## src/rtl/rv_loader_pkg.sv

```systemverilog
// Shared definitions for the byte-stream code loader.
// Provides the loader FSM state encoding, the default frame start byte and
// the byte offsets of the fixed frame header fields.
package rv_loader_pkg;

  typedef enum logic [2:0] {
    IDLE   = 3'd0,
    CNT_LO = 3'd1,
    CNT_HI = 3'd2,
    DATA   = 3'd3,
    CSUM   = 3'd4,
    DONE   = 3'd5,
    ERR    = 3'd6
  } state_t;

  localparam logic [7:0] MAGIC_DEFAULT = 8'hA5;

  // Byte offsets inside a frame
  localparam int unsigned OFF_MAGIC  = 0;
  localparam int unsigned OFF_CNT_LO = 1;
  localparam int unsigned OFF_CNT_HI = 2;
  localparam int unsigned OFF_DATA   = 3;

  localparam int unsigned CNT_W = 16;

endpackage

```

## src/rtl/rv_word_pack.sv

```systemverilog
// Little-endian byte-to-word assembler.
// Ports:
//   clk, rst_n   clock, async active-low reset
//   clr          drop any partial word and restart at byte 0
//   shift        accept byte_in into the word
//   byte_in      incoming byte
//   word_next_c  assembled word including byte_in (valid with done_c)
//   done_c       byte_in completes a word (4th byte)
module rv_word_pack (
  input  logic        clk,
  input  logic        rst_n,
  input  logic        clr,
  input  logic        shift,
  input  logic [7:0]  byte_in,
  output logic [31:0] word_next_c,
  output logic        done_c
);

  logic [1:0]  idx;
  logic [23:0] acc;

  // Only the first three bytes need storing; the fourth arrives with done_c.
  assign word_next_c = {byte_in, acc};
  assign done_c      = shift && (idx == 2'd3);

  always_ff @(posedge clk or negedge rst_n) begin
    if (!rst_n) begin
      idx <= 2'd0;
      acc <= 24'd0;
    end else if (clr) begin
      idx <= 2'd0;
      acc <= 24'd0;
    end else if (shift) begin
      idx <= idx + 2'd1;
      acc <= {byte_in, acc[23:8]};
    end
  end

endmodule

```

## src/rtl/rv_code_loader.sv

```systemverilog
// Framed byte-stream loader writing instruction memory one word per cycle.
// Frame: MAGIC, CNT_LO, CNT_HI, 4*CNT data bytes (LSB first), [CSUM].
// Optional feature macro LOADER_CSUM_EN: when defined a trailing XOR
// checksum byte is expected and checked; when undefined there is none.
// Ports:
//   clk, rst_n   clock, async active-low reset
//   byte_valid   byte_data valid
//   byte_data    stream byte
//   byte_ready   loader accepts a byte (low during the write cycle)
//   imem_we      code memory write strobe
//   imem_addr    word address of the write
//   imem_wdata   write data
//   cpu_hold     hold request to the core
//   load_done    last frame accepted
//   load_err     last frame rejected
module rv_code_loader
  import rv_loader_pkg::*;
#(
  parameter int unsigned ADDR_WIDTH    = 10,
  parameter int unsigned MEM_WORDS     = 1024,
  parameter logic [7:0]  MAGIC         = MAGIC_DEFAULT,
  parameter bit          HOLD_AT_RESET = 1'b1
) (
  input  logic                  clk,
  input  logic                  rst_n,
  input  logic                  byte_valid,
  input  logic [7:0]            byte_data,
  output logic                  byte_ready,
  output logic                  imem_we,
  output logic [ADDR_WIDTH-1:0] imem_addr,
  output logic [31:0]           imem_wdata,
  output logic                  cpu_hold,
  output logic                  load_done,
  output logic                  load_err
);

  // One extra bit so a count of exactly MEM_WORDS does not wrap the index
  localparam int unsigned IDX_W = ADDR_WIDTH + 1;

  state_t             state;
  logic [CNT_W-1:0]   cnt;
  logic [IDX_W-1:0]   word_idx;

  logic               accept_c;
  logic               start_c;
  logic               pack_shift_c;
  logic [CNT_W-1:0]   cnt_full_c;
  logic               last_word_c;
  logic [31:0]        word_next_c;
  logic               word_done_c;

  assign accept_c     = byte_valid && byte_ready;
  assign start_c      = accept_c && (byte_data == MAGIC) &&
                        (state == IDLE || state == DONE || state == ERR);
  assign pack_shift_c = accept_c && (state == DATA);
  assign cnt_full_c   = {byte_data, cnt[7:0]};
  assign last_word_c  = (32'(word_idx) + 32'd1) == 32'(cnt);

  rv_word_pack u_pack (
    .clk         (clk),
    .rst_n       (rst_n),
    .clr         (start_c),
    .shift       (pack_shift_c),
    .byte_in     (byte_data),
    .word_next_c (word_next_c),
    .done_c      (word_done_c)
  );

`ifdef LOADER_CSUM_EN
  logic [7:0] csum;

  // Running XOR over the count bytes and all data bytes
  always_ff @(posedge clk or negedge rst_n) begin
    if (!rst_n) begin
      csum <= 8'd0;
    end else if (start_c) begin
      csum <= 8'd0;
    end else if (accept_c && (state == CNT_LO || state == CNT_HI || state == DATA)) begin
      csum <= csum ^ byte_data;
    end
  end
`endif

  // Frame FSM with registered outputs; advances only on accepted bytes
  always_ff @(posedge clk or negedge rst_n) begin
    if (!rst_n) begin
      state      <= IDLE;
      cnt        <= '0;
      word_idx   <= '0;
      byte_ready <= 1'b1;
      imem_we    <= 1'b0;
      imem_addr  <= '0;
      imem_wdata <= 32'd0;
      cpu_hold   <= HOLD_AT_RESET;
      load_done  <= 1'b0;
      load_err   <= 1'b0;
    end else begin
      imem_we    <= 1'b0;
      byte_ready <= 1'b1;
      if (accept_c) begin
        case (state)
          IDLE, DONE, ERR: begin
            if (byte_data == MAGIC) begin
              state     <= CNT_LO;
              cpu_hold  <= 1'b1;
              load_done <= 1'b0;
              load_err  <= 1'b0;
              word_idx  <= '0;
              cnt       <= '0;
            end
          end
          CNT_LO: begin
            cnt[7:0] <= byte_data;
            state    <= CNT_HI;
          end
          CNT_HI: begin
            cnt <= cnt_full_c;
            if (32'(cnt_full_c) > MEM_WORDS) begin
              state    <= ERR;
              load_err <= 1'b1;
            end else if (cnt_full_c == '0) begin
`ifdef LOADER_CSUM_EN
              state <= CSUM;
`else
              state     <= DONE;
              load_done <= 1'b1;
              cpu_hold  <= 1'b0;
`endif
            end else begin
              state <= DATA;
            end
          end
          DATA: begin
            if (word_done_c) begin
              imem_we    <= 1'b1;
              byte_ready <= 1'b0;
              imem_addr  <= word_idx[ADDR_WIDTH-1:0];
              imem_wdata <= word_next_c;
              word_idx   <= word_idx + IDX_W'(1);
              if (last_word_c) begin
`ifdef LOADER_CSUM_EN
                state <= CSUM;
`else
                state     <= DONE;
                load_done <= 1'b1;
                cpu_hold  <= 1'b0;
`endif
              end
            end
          end
`ifdef LOADER_CSUM_EN
          CSUM: begin
            if (byte_data == csum) begin
              state     <= DONE;
              load_done <= 1'b1;
              cpu_hold  <= 1'b0;
            end else begin
              state    <= ERR;
              load_err <= 1'b1;
            end
          end
`endif
          default: state <= IDLE;
        endcase
      end
    end
  end

endmodule

```

## config.mk

```make
export PLATFORM = ihp-sg13g2
export DESIGN_NAME = rv_code_loader
export DESIGN_NICKNAME = d
export VERILOG_FILES = /design/src/rtl/rv_loader_pkg.sv /design/src/rtl/rv_word_pack.sv /design/src/rtl/rv_code_loader.sv
export SDC_FILE = /design/constraint.sdc
export NUM_CORES = 1
export LEC_CHECK = 0
export ABC_CLOCK_PERIOD_IN_PS = 2100
export BUFFER_PORTS_ARGS = -buffer_cell sg13g2_buf_2
export CAP_MARGIN = 25
export CORE_MARGIN = 20
export CORE_UTILIZATION = 45
export DETAILED_ROUTE_END_ITERATION = 8
export MAX_ROUTING_LAYER = Metal4
export PLACE_DENSITY = 0.77
export SLEW_MARGIN = 15
export SYNTH_ARGS = -nofsm -noshare
export SYNTH_HDL_FRONTEND = slang
export SYNTH_SLANG_ARGS = --single-unit
export TNS_END_PERCENT = 20
```

## constraint.sdc

```tcl
create_clock -name clk -period 2.1 [get_ports clk]
set_input_delay 0 -clock clk [delete_from_list [all_inputs] [get_ports clk]]
set_output_delay 0 -clock clk [all_outputs]
set_load 0.005 [all_outputs]
```

# After elaboration in Yosys (flattened, before gate mapping)
# Index checks and enable logic that the tools add are counted.
[word_totals]
out_inout_bits = 47
ff_bits = 103
in_bits = 11
[op_classes]
reduce_logical = 22
addsub = 3
muxes = 36
eq_ne = 14
order_cmp = 1
[op_table]
columns = ["operator", "n"]
rows = [
  ["24-bit 2-to-1 mux", 2],
  ["8-bit case mux with 2 select lines", 2],
  ["11-bit 2-to-1 mux", 2],
  ["11-bit case mux with 2 select lines", 1],
  ["1-bit 2-to-1 mux", 17],
  ["12-bit by 16-bit equality test with 1-bit output", 1],
  ["16-bit by 11-bit > comparator with 1-bit output, second input constant", 1],
  ["16-bit logical NOT", 1],
  ["16-bit 2-to-1 mux", 1],
  ["3-bit 2-to-1 mux", 5],
  ["11-bit by 1-bit adder with 12-bit output, second input constant", 1],
  ["3-bit case mux with 4 select lines", 1],
  ["4-bit AND reduction", 3],
  ["11-bit by 1-bit adder with 11-bit output, second input constant", 1],
  ["2-bit != test, second input constant", 5],
  ["3-bit AND reduction", 3],
  ["8-bit equality test, second input constant", 1],
  ["2-bit nonzero test", 4],
  ["7-bit AND reduction", 1],
  ["3-bit by 2-bit equality test with 1-bit output, second input constant", 2],
  ["3-bit equality test, second input constant", 2],
  ["1-bit case mux with 3 select lines", 2],
  ["1-bit logical AND", 5],
  ["2-bit 2-to-1 mux", 2],
  ["9 further kinds", 10],
]

# Logic depth before layout (Yosys ltp)
# Gate-level depths: netlist of run 1.
[depth]
ltp_word = 6
ltp_mapped = 11
ltp_nobuf = 8

# By module
# A second synthesis of run 1 with hierarchy kept.
[unflattened]
hier_cells = 499
area_unflattened_um2 = 9398.3
[modules_own_cells]
columns = ["module", "area_each_um2", "seq_area_each_um2", "cells_each", "instances"]
rows = [
  ["rv_code_loader", 6974.3, 3772.1, 377, 1],
  ["rv_word_pack", 2424.0, 1273.7, 122, 1],
]

# Least setup slack after synthesis of run 1
# OpenSTA, ideal clock, no wires.
[synth_timing]
path_type = "reg2reg"
startpoint = "reg word_idx[1]"
endpoint = "reg state[1]"
path_stages_with_launch = 10
required_time_ns = 1.982
period_less_slack_ns = 1.312
arrival_time_ns = 1.193
n_path_buf = 2
setup_ns = 0.118
setup_slack_ns = 0.788
path_cell_list = "dfrbpq_1 buf_8 and3_1 buf_8 and2_1 xnor2_1 nor4_1 and4_1 a21oi_2 mux2_1"
[synth_via]
elab_chain_len = 4
[synth_lines]
columns = ["element", "line", "rtl"]
rows = [
  ["start, declared", "rv_code_loader.sv:42", "logic [IDX_W-1:0] word_idx;"],
  ["start signal, assigned", "rv_code_loader.sv:139", "word_idx <= word_idx + IDX_W'(1);"],
  ["11-bit by 1-bit adder with 12-bit output", "rv_code_loader.sv:57", "assign last_word_c = (32'(word_idx) + 32'd1) == 32'(cnt);"],
  ["12-bit by 16-bit equality test with 1-bit output", "rv_code_loader.sv:57", ""],
  ["2-bit != test (no line)", "n/a", ""],
  ["4-bit AND reduction (no line)", "n/a", ""],
  ["end signal, assigned", "rv_code_loader.sv:87", "state <= IDLE;"],
  ["end signal, assigned", "rv_code_loader.sv:104", "state <= CNT_LO;"],
  ["end signal, assigned", "rv_code_loader.sv:114", "state <= CNT_HI;"],
  ["end, declared", "rv_code_loader.sv:40", "state_t state;"],
]
# Every way passes these cells.
# A chain may end at the register's enable or synchronous reset.

# Worst setup path after layout of run 1
[layout_timing]
startpoint = "in byte_data[6]"
endpoint = "reg cnt[1]"
[layout_via]
elab_chain_len = 3
[layout_lines]
columns = ["element", "line", "rtl"]
rows = [
  ["start, declared", "rv_code_loader.sv:27", "input logic [7:0] byte_data,"],
  ["8-bit equality test", "rv_code_loader.sv:103", "if (byte_data == MAGIC) begin"],
  ["2-bit != test (no line)", "n/a", ""],
  ["3-bit AND reduction (no line)", "n/a", ""],
  ["end signal, assigned", "rv_code_loader.sv:113", "cnt[7:0] <= byte_data;"],
  ["end signal, assigned", "rv_code_loader.sv:117", "cnt <= cnt_full_c;"],
  ["end, declared", "rv_code_loader.sv:41", "logic [CNT_W-1:0] cnt;"],
]
# Every way passes these cells.

==> results of run 1 <==
==> sequential cells by signal (all words and copies together), names as in the netlist <==
register,flops
imem_wdata,32
u_pack.acc,24
cnt,16
word_idx,11
imem_addr,10
state,3
u_pack.idx,2
byte_ready,1
cpu_hold,1
imem_we,1
load_done,1
load_err,1
==> final cells by class <==
| class | instances | area share (%) |
|---|---|---|
| clock buffers | 17 | 7.26 |
| clock inverters | 9 | 0.475 |
| inverters | 11 | 0.615 |
| multi-input cells | 314 | 32.9 |
| flip-flops and latches | 103 | 48.9 |
| repair buffers | 115 | 9.84 |
==> metrics by stage <==
step / hold slack (ns) / area, um2 / util [%] / setup WS, ns
after floorplan: 0.0970 / 9020 / - / 0.788
after global placement: 0.225 / 9390 / 48.9 / 0.597
after detailed placement: 0.229 / 9390 / 48.9 / 0.496
after CTS: 0.0402 / 10300 / 53.8 / 0.465
after global routing: 0.0656 / 10300 / 53.8 / 0.309
final: 0.0571 / 10300 / 53.8 / 0.440
==> per-layer routing <==
layer / track usage (%) / wire length (um)
Metal5: - / 0
Metal4: 0.203 / 679
Metal3: 9.90 / 6790
Metal2: 17.4 / 8550
==> where the power goes <==
group | internal (mW) | switching [mW]
Sequential | 3.46 | 0.295
Combinational | 0.578 | 0.644
Clock | 1.15 | 0.555
==> kinds of logic after synthesis <==
family	Yosys count	share of synthesized area, %
AOI/OAI and AO/OA	97	10.3
xor gates and xnor gates	14	2.25
buffers and inverters	50	6.38
DFF	103	55.9
muxes	49	9.88
and+or+nand+nor	154	15.2
==> worst max-delay path: stages <==
cell and delay, ns:
dlygate4sd3_1 0.36, buf_2 0.11, or3_1 0.19, nor4_2 0.29, a21oi_1 0.19, nor3_2 0.28, buf_1 0.21, nand2b_1 0.11
a22oi_1 0.06
==> layout by cell type (no fill, tap or decap), drive strengths merged <==
cell type / n
dfrbpq: 103
nand4: 2
nand2: 65
a21oi: 21
or2: 6
inv: 20
nor4: 8
a21o: 2
and4: 3
nor3: 5
nand3: 10
or3: 3
buf: 124
nand2b: 22
and2: 3
nand3b: 3
nor2b: 6
o21ai: 54
a221oi: 1
xor2: 4
xnor2: 10
mux2: 49
dlygate4sd3: 8
nor2: 15
and3: 3
a22oi: 19
==> how the worst max path moves through the flow <==
stage            startpoint             to  slack, ns  cells after the start
6_report       byte_data[6]         cnt[1]       0.44                      9
5_1_grt        byte_data[6]         cnt[2]       0.31                      9
4_1_cts        byte_data[6]         cnt[1]       0.47                      9
3_5_place_dp       state[2]   word_idx[10]       0.50                      9
3_3_place_gp       state[2]  u_pack.acc[6]       0.60                      7
2_1_floorplan   word_idx[1]       state[1]       0.79                      9
==> impl_metrics.toml, run 1 <==
[detailed_routing]
finalWirelength_um = 16000
route.detailed.drc = 0
vias = 3704
first_pass_iters = 4
drt-initial-drc-count = 228
drt-wirelength-per-cell_um = 28.2
route.antenna.remaining_nets = 0
via_per_inst = 6.51

[clock_tree]
numClockSinks = 103
cts_tree = "done"
cts_buffer_depth = 2
h-tree-depth = 4
hold_buffers = 8
clk_pin_slew_ns = 0.03
postCtsResizedCells = 0
cts_root_buf = "buf_8"
cts_buffers = 17
post_cts.repair.setup_buffers = 0
clk_latency_ns = 0.29

[global_routing]
antenna_found_initial = 0
grt_max_degree = 17
grt_pass1_vias = 3799
grt_pass1_wl_um = 25400
grtUsageTotal_pct = 9.22
overflow = 0

[setup_path]
critPathKind = "input port to flip-flop"
critPathCaptureType = "flip-flop"
worstReg2RegStart = "state[2]"
critPathLaunchType = "input port"
reg2reg_to = "u_pack.acc[16]"
cp.required_ns = 2.26
ff2ff_path_depth = 7
cp_max_fo = 8
arrival_ns = 1.82
rrSetupSlack_ns = 0.46

[floorplanning]
start_util_pct = 47.0
rows = 36
tapCellCount = 0
dieArea_mm2 = 0.0330
num_io_pins = 58
die_width_um = 182
fp.coreArea_mm2 = 0.0192
die_y_um = 182

[min_path]
min_to = "u_pack.acc[2]"
hp-class = "input port to flip-flop"
whs_path_depth = 4
min_from = "byte_valid"

[sta]
worst_pin_slew_ns = 0.340
finalMaxSlewViolations = 0
fin_crit_ns = 1.66
relSlewSlack_pct = 86.5
rsz0062_at_grt = "false"
drv_fanout = 1
hold_viol_final = 0
fin_crit_sh_pct = 79.1
setup_violations = 0
fmax_ghz = 0.602
clock_skew_ns = 0.00229
finalSetupTns_ns = 0

[synthesis]
postSynthAreaPerCell_um2 = 19.3
synthFlopType = "dfrbpq_1"
yosysSeqAreaShare_pct = 55.9
syn_area_mm2 = 0.00902
yosysMostFrequentCell = "dfrbpq_1"
syn_nets = 478
synth.area.top_cells = "dfrbpq_1, mux2_1, o21ai_1"
synth_top_area_cell = "dfrbpq_1"
synth_cells = 467
synth_cell_types = 36
synth_warnings = 1
yosys.area.top_type_share_pct = 55.9
ys_ff_latch = 103
ys_top_cells_by_count = "dfrbpq_1, nand2_1, o21ai_1"

[pwr]
power_mw = 6.68
peakVddDrop_v = 0.00891
p_per_area_mw_per_mm2 = 647
leakage_nw = 626

[flow_run]
cap_violations = 0

[layout]
drive_gt1_share_pct = 15.6
fillers = 1028
stdcell_count = 569
multiInputGateArea_mm2 = 0.00340
diodes = 0
seq_area_mm2 = 0.00505
areaGrowthSynthToFinish_pct = 14.4
layout.nets = 573

[place]
dp_hpwl_um = 12200
gp_congestion = 0.629
placedCellCount = 535
port_buffers = 57

[outcome]
violations = "max-fanout violations"
status = "finished, violations left"
Note: power is estimated with default switching activity, not from simulation.
==> run 2: changes to the inputs <==
--- a/config.mk
+++ b/config.mk
@@ -5,7 +5,7 @@
 export SDC_FILE = /design/constraint.sdc
 export NUM_CORES = 1
 export LEC_CHECK = 0
-export ABC_CLOCK_PERIOD_IN_PS = 2100
+export ABC_CLOCK_PERIOD_IN_PS = 1700
 export BUFFER_PORTS_ARGS = -buffer_cell sg13g2_buf_2
 export CAP_MARGIN = 25
 export CORE_MARGIN = 20
==> constraint.sdc (replaced) <==
create_clock -name clk -period 1.7 [get_ports clk]
set_input_delay 0 -clock clk [delete_from_list [all_inputs] [get_ports clk]]
set_output_delay 0 -clock clk [all_outputs]
set_load 0.005 [all_outputs]
==> run 2 against run 1 <==
  * The flow still finishes with violations (max-fanout violations)
  * Sequential power up 23%
  * Final cell count rose by 1.4%
  * Via count grew 0.13%
  * Critical path type is now flip-flop to flip-flop
  * Utilization rose by 0.40 points
  * Routed wire length is 0.93% lower
  * Cell area is 0.74% higher
  * Sequential share of layout area down 0.36 points
  * Largest power group unchanged
  * Critical path depth is 1 lower
  * First-iteration DRC count is 21% lower
  * Clock-buffer cell count unchanged
  * Clock power increased by 23%
==> impl_metrics.toml, run 2 (synthesis gave the netlist of run 1 again) <==
[outcome]
status = "finished, violations left"
violations = "max-fanout violations"

[floorplanning]
num_io_pins = 58
rows = 36
die_y_um = 182
start_util_pct = 47.0
dieArea_mm2 = 0.0330
tapCellCount = 0
fp.coreArea_mm2 = 0.0192
die_width_um = 182

[clock_tree]
h-tree-depth = 4
cts_tree = "done"
clk_pin_slew_ns = 0.03
post_cts.repair.setup_buffers = 0
cts_buffers = 17
numClockSinks = 103
postCtsResizedCells = 0
cts_root_buf = "buf_8"
cts_buffer_depth = 2
hold_buffers = 8
clk_latency_ns = 0.29

[setup_path]
rrSetupSlack_ns = 0.11
arrival_ns = 1.76
critPathLaunchType = "flip-flop"
critPathKind = "flip-flop to flip-flop"
path_cells = "xor2_1 -> mux2_1 -> a21oi_1 -> or2_1 -> buf_2 -> o21ai_1 -> a22oi_1 -> inv_1"
cp.required_ns = 1.87
max_stage_delay_ns = 0.25
critPathCaptureType = "flip-flop"
critPathSlowestCell = "dfrbpq_1"
cp_max_fo = 8

[layout]
areaGrowthSynthToFinish_pct = 15.3
final_common_cell = "dfrbpq_1"
layout_common_cells = "dfrbpq_1, nand2_1, buf_2"
largest-register = "imem_wdata"
layout.nets = 581
utilization_pct = 54.1
largest_reg_flops = 32
fillers = 997
diodes = 0
reg_top3 = "imem_wdata (32), u_pack.acc (24), cnt (16)"
drive_gt1_share_pct = 16.1

[pwr]
p_per_area_mw_per_mm2 = 796
leakage_nw = 627
peakVddDrop_v = 0.0147

[global_routing]
grtUsageTotal_pct = 9.07
grt_pass1_vias = 3771
grt_max_degree = 17
antenna_found_initial = 0
grt_pass1_wl_um = 24900
overflow = 0

[detailed_routing]
route.detailed.drc = 0
metal4_length_um = 609
first_pass_iters = 4
finalWirelength_um = 15900
drt-wirelength-per-cell_um = 27.5
route.metal3.wl_um = 6980
via_per_inst = 6.43
route.antenna.remaining_nets = 0
wl_metal2_um = 8290
drt-initial-drc-count = 181
vias = 3709

[min_path]
hp-class = "input port to flip-flop"

[sta]
setup_violations = 0
rsz0062_at_grt = "false"
fin_crit_ns = 1.59
fmax_ghz = 0.631
finalMaxSlewViolations = 0
hold_viol_final = 0
drv_fanout = 1
finalSetupTns_ns = 0
clock_skew_ns = 0.00623
fin_crit_sh_pct = 93.2
relSlewSlack_pct = 89.2
worst_pin_slew_ns = 0.270
hold_slack_ns = 0.0666

[flow_run]
cap_violations = 0

[place]
port_buffers = 57
dp_hpwl_um = 12400
gp_congestion = 0.627
==> run 2: final timing paths <==
kind / depth (start not counted) / from / end
setup / recovery: 8 / state[0] / word_idx[1]
hold / removal: 4 / byte_data[2] / u_pack.acc[18]
setup reg to reg: 8 / state[0] / word_idx[1]
hold reg to reg: 2 / imem_addr[2] / imem_addr[2]
max in group asynchronous: 5 / rst_n / imem_wdata[19]
min in group asynchronous: 2 / rst_n / cnt[7]
==> run 2: stage by stage <==
step | area, um2 | power (mW) | instances | worst slack, ns
after CTS | 10400 | 8.30 | 577 | 0.143
after global routing | 10400 | 8.60 | 577 | 0.0138
after detailed placement | 9470 | 6.16 | 543 | 0.171
after global placement | 9470 | 6.07 | 543 | 0.218
final | 10400 | 8.27 | 577 | 0.115
after floorplan | 9020 | 5.68 | 467 | 0.388
==> run 2: final cells by class <==
cell class	instances	area, um2	area share (%)
clock buffer	17	749	7.21
clock inverter	9	49.0	0.471
inverter	11	63.5	0.611
sequential	103	5050	48.5
timing repair buffer	123	1090	10.5
multi-input combinational	314	3400	32.7
==> run 2: power by group <==
group / switching, mW / internal [mW]
clock: 0.691 / 1.42
sequential: 0.364 / 4.27
combinational: 0.794 / 0.730
total: 1.85 / 6.42
==> run 2: per-layer routing <==
| layer | global-route usage [%] | vias to the layer above | share of wire [%] |
|---|---|---|---|
| Metal1 | - | 1901 | - |
| Metal2 | 16.4 | 1692 | 52 |
| Metal3 | 10.2 | 116 | 44 |
| Metal4 | 0.311 | 0 | 3.8 |
| Metal5 | - | - | 0 |
==> run 2: worst max-delay path: cells and delay by family (launching register included) <==
family	cells	cell delay (ns)
multiplexers	1	0.16
buffers and inverters	2	0.18
XOR/XNOR	1	0.20
AND/OR/NAND/NOR	1	0.18
flip-flops	1	0.25
AO/OA/AOI/OAI	3	0.50
==> run 3: changes to the inputs <==
--- a/config.mk
+++ b/config.mk
@@ -5,7 +5,7 @@
 export SDC_FILE = /design/constraint.sdc
 export NUM_CORES = 1
 export LEC_CHECK = 0
-export ABC_CLOCK_PERIOD_IN_PS = 1700
+export ABC_CLOCK_PERIOD_IN_PS = 1900
 export BUFFER_PORTS_ARGS = -buffer_cell sg13g2_buf_2
 export CAP_MARGIN = 25
 export CORE_MARGIN = 20
==> constraint.sdc (replaced) <==
create_clock -name clk -period 1.9 [get_ports clk]
set_input_delay 0 -clock clk [delete_from_list [all_inputs] [get_ports clk]]
set_output_delay 0 -clock clk [all_outputs]
set_load 0.005 [all_outputs]
==> run 3 against run 2 <==
  * The flow still finishes with violations (max-fanout violations)
  * Fmax fell by 5.7%
  * Non-clock buffer count fell by 3
  * Via count fell by 0.70%
  * Highest routed layer unchanged
==> impl_metrics.toml, run 3 (synthesis gave the netlist of run 1 again) <==
[outcome]
status = "finished, violations left"
violations = "max-fanout violations"

[detailed_routing]
vias = 3683
drt-wirelength-per-cell_um = 27.9
route.antenna.remaining_nets = 0
finalWirelength_um = 16000
first_pass_iters = 4
via_per_inst = 6.42
drt-initial-drc-count = 285
route.detailed.drc = 0

[sta]
worst_pin_slew_ns = 0.398
relSlewSlack_pct = 84.1
hold_viol_final = 0
hold_slack_ns = 0.0851
drv_fanout = 1
finalMaxSlewViolations = 0
fmax_ghz = 0.595
fin_crit_ns = 1.68
fin_crit_sh_pct = 88.5
finalSetupTns_ns = 0
clock_skew_ns = 0.0132
setup_violations = 0
rsz0062_at_grt = "false"

[layout]
final_common_cell = "dfrbpq_1"
diodes = 0
reg_top3 = "imem_wdata (32), u_pack.acc (24), cnt (16)"
drive_gt1_share_pct = 16.0
utilization_pct = 54.0
layout_common_cells = "dfrbpq_1, nand2_1, buf_2"
layout.nets = 578
areaGrowthSynthToFinish_pct = 15.0
largest_reg_flops = 32
largest-register = "imem_wdata"
fillers = 1028

[clock_tree]
numClockSinks = 103
cts_buffers = 17
clk_latency_ns = 0.30
h-tree-depth = 4
postCtsResizedCells = 0
clk_pin_slew_ns = 0.03
hold_buffers = 8
cts_tree = "done"
cts_buffer_depth = 2
cts_root_buf = "buf_8"
post_cts.repair.setup_buffers = 0

[floorplanning]
rows = 36
num_io_pins = 58
dieArea_mm2 = 0.0330
start_util_pct = 47.0
tapCellCount = 0
die_y_um = 182
fp.coreArea_mm2 = 0.0192
die_width_um = 182

[min_path]
hp-class = "input port to flip-flop"

[global_routing]
grt_pass1_vias = 3723
overflow = 0
antenna_found_initial = 0
grt_pass1_wl_um = 25100
grtUsageTotal_pct = 9.14
grt_max_degree = 17

[pwr]
p_per_area_mw_per_mm2 = 714
leakage_nw = 622
peakVddDrop_v = 0.00955

[setup_path]
cp_max_fo = 8
critPathSlowestCell = "o21ai_1"
cpMostUsedCell = "buf_1"
max_stage_delay_ns = 0.36
path_cells = "buf_1 -> nand2b_2 -> o21ai_1 -> nand2_1 -> buf_1 -> buf_1 -> nand2_1 -> o21ai_1"
cp.required_ns = 2.07
critPathCaptureType = "flip-flop"
critPathKind = "flip-flop to flip-flop"
critPathLaunchType = "flip-flop"
arrival_ns = 1.85

[flow_run]
cap_violations = 0

[place]
port_buffers = 57
dp_hpwl_um = 12100
gp_congestion = 0.626
[run 3: area by class of cell]
class,count,area [um2],share of cell area (%)
Sequential cell,103,5050,48.6
Clock inverter,9,49.0,0.472
Timing Repair Buffer,120,1070,10.3
Multi-Input combinational cell,314,3400,32.8
Clock buffer,17,749,7.22
Inverter,11,63.5,0.612
[run 3: final timing paths]
path	from	end	slack, ns	depth (start not counted)
setup / recovery	state[2]	u_pack.acc[6]	0.22	8
hold / removal	byte_data[2]	u_pack.acc[18]	0.09	4
setup reg to reg	state[2]	u_pack.acc[6]	0.22	8
hold reg to reg	load_done	load_done	0.29	2
max in group asynchronous	rst_n	cpu_hold	0.90	5
min in group asynchronous	rst_n	imem_wdata[28]	0.31	2
[run 3: worst max-delay path, delay by kind of cell, from the launching register on]
family / cells / cell delay (ns)
compound gates: 2 / 0.43
flops: 1 / 0.22
buf+inv: 3 / 0.50
simple gates: 3 / 0.40
[run 3: metal layers]
metal	GRT usage, %	up-vias	routed length (um)
Metal4	0	0	660
Metal5	-	-	0
Metal1	-	1899	-
Metal2	17.2	1667	8460
Metal3	9.95	117	6920
[run 3: power breakdown]
part / switching [mW] / internal, mW / total [mW]
clock network: 0.633 / 1.27 / 1.91
registers: 0.327 / 3.82 / 4.15
logic: 0.709 / 0.640 / 1.35
total: 1.67 / 5.73 / 7.40
[run 3: stage by stage]
stage / area [um2] / cells / total power, mW / setup WS (ns)
floorplan: 9020 / 467 / 5.08 / 0.588
global placement: 9450 / 540 / 5.42 / 0.387
detailed placement: 9450 / 540 / 5.49 / 0.308
CTS: 10400 / 574 / 7.42 / 0.255
global route: 10400 / 574 / 7.68 / 0.0677
finish: 10400 / 574 / 7.40 / 0.219
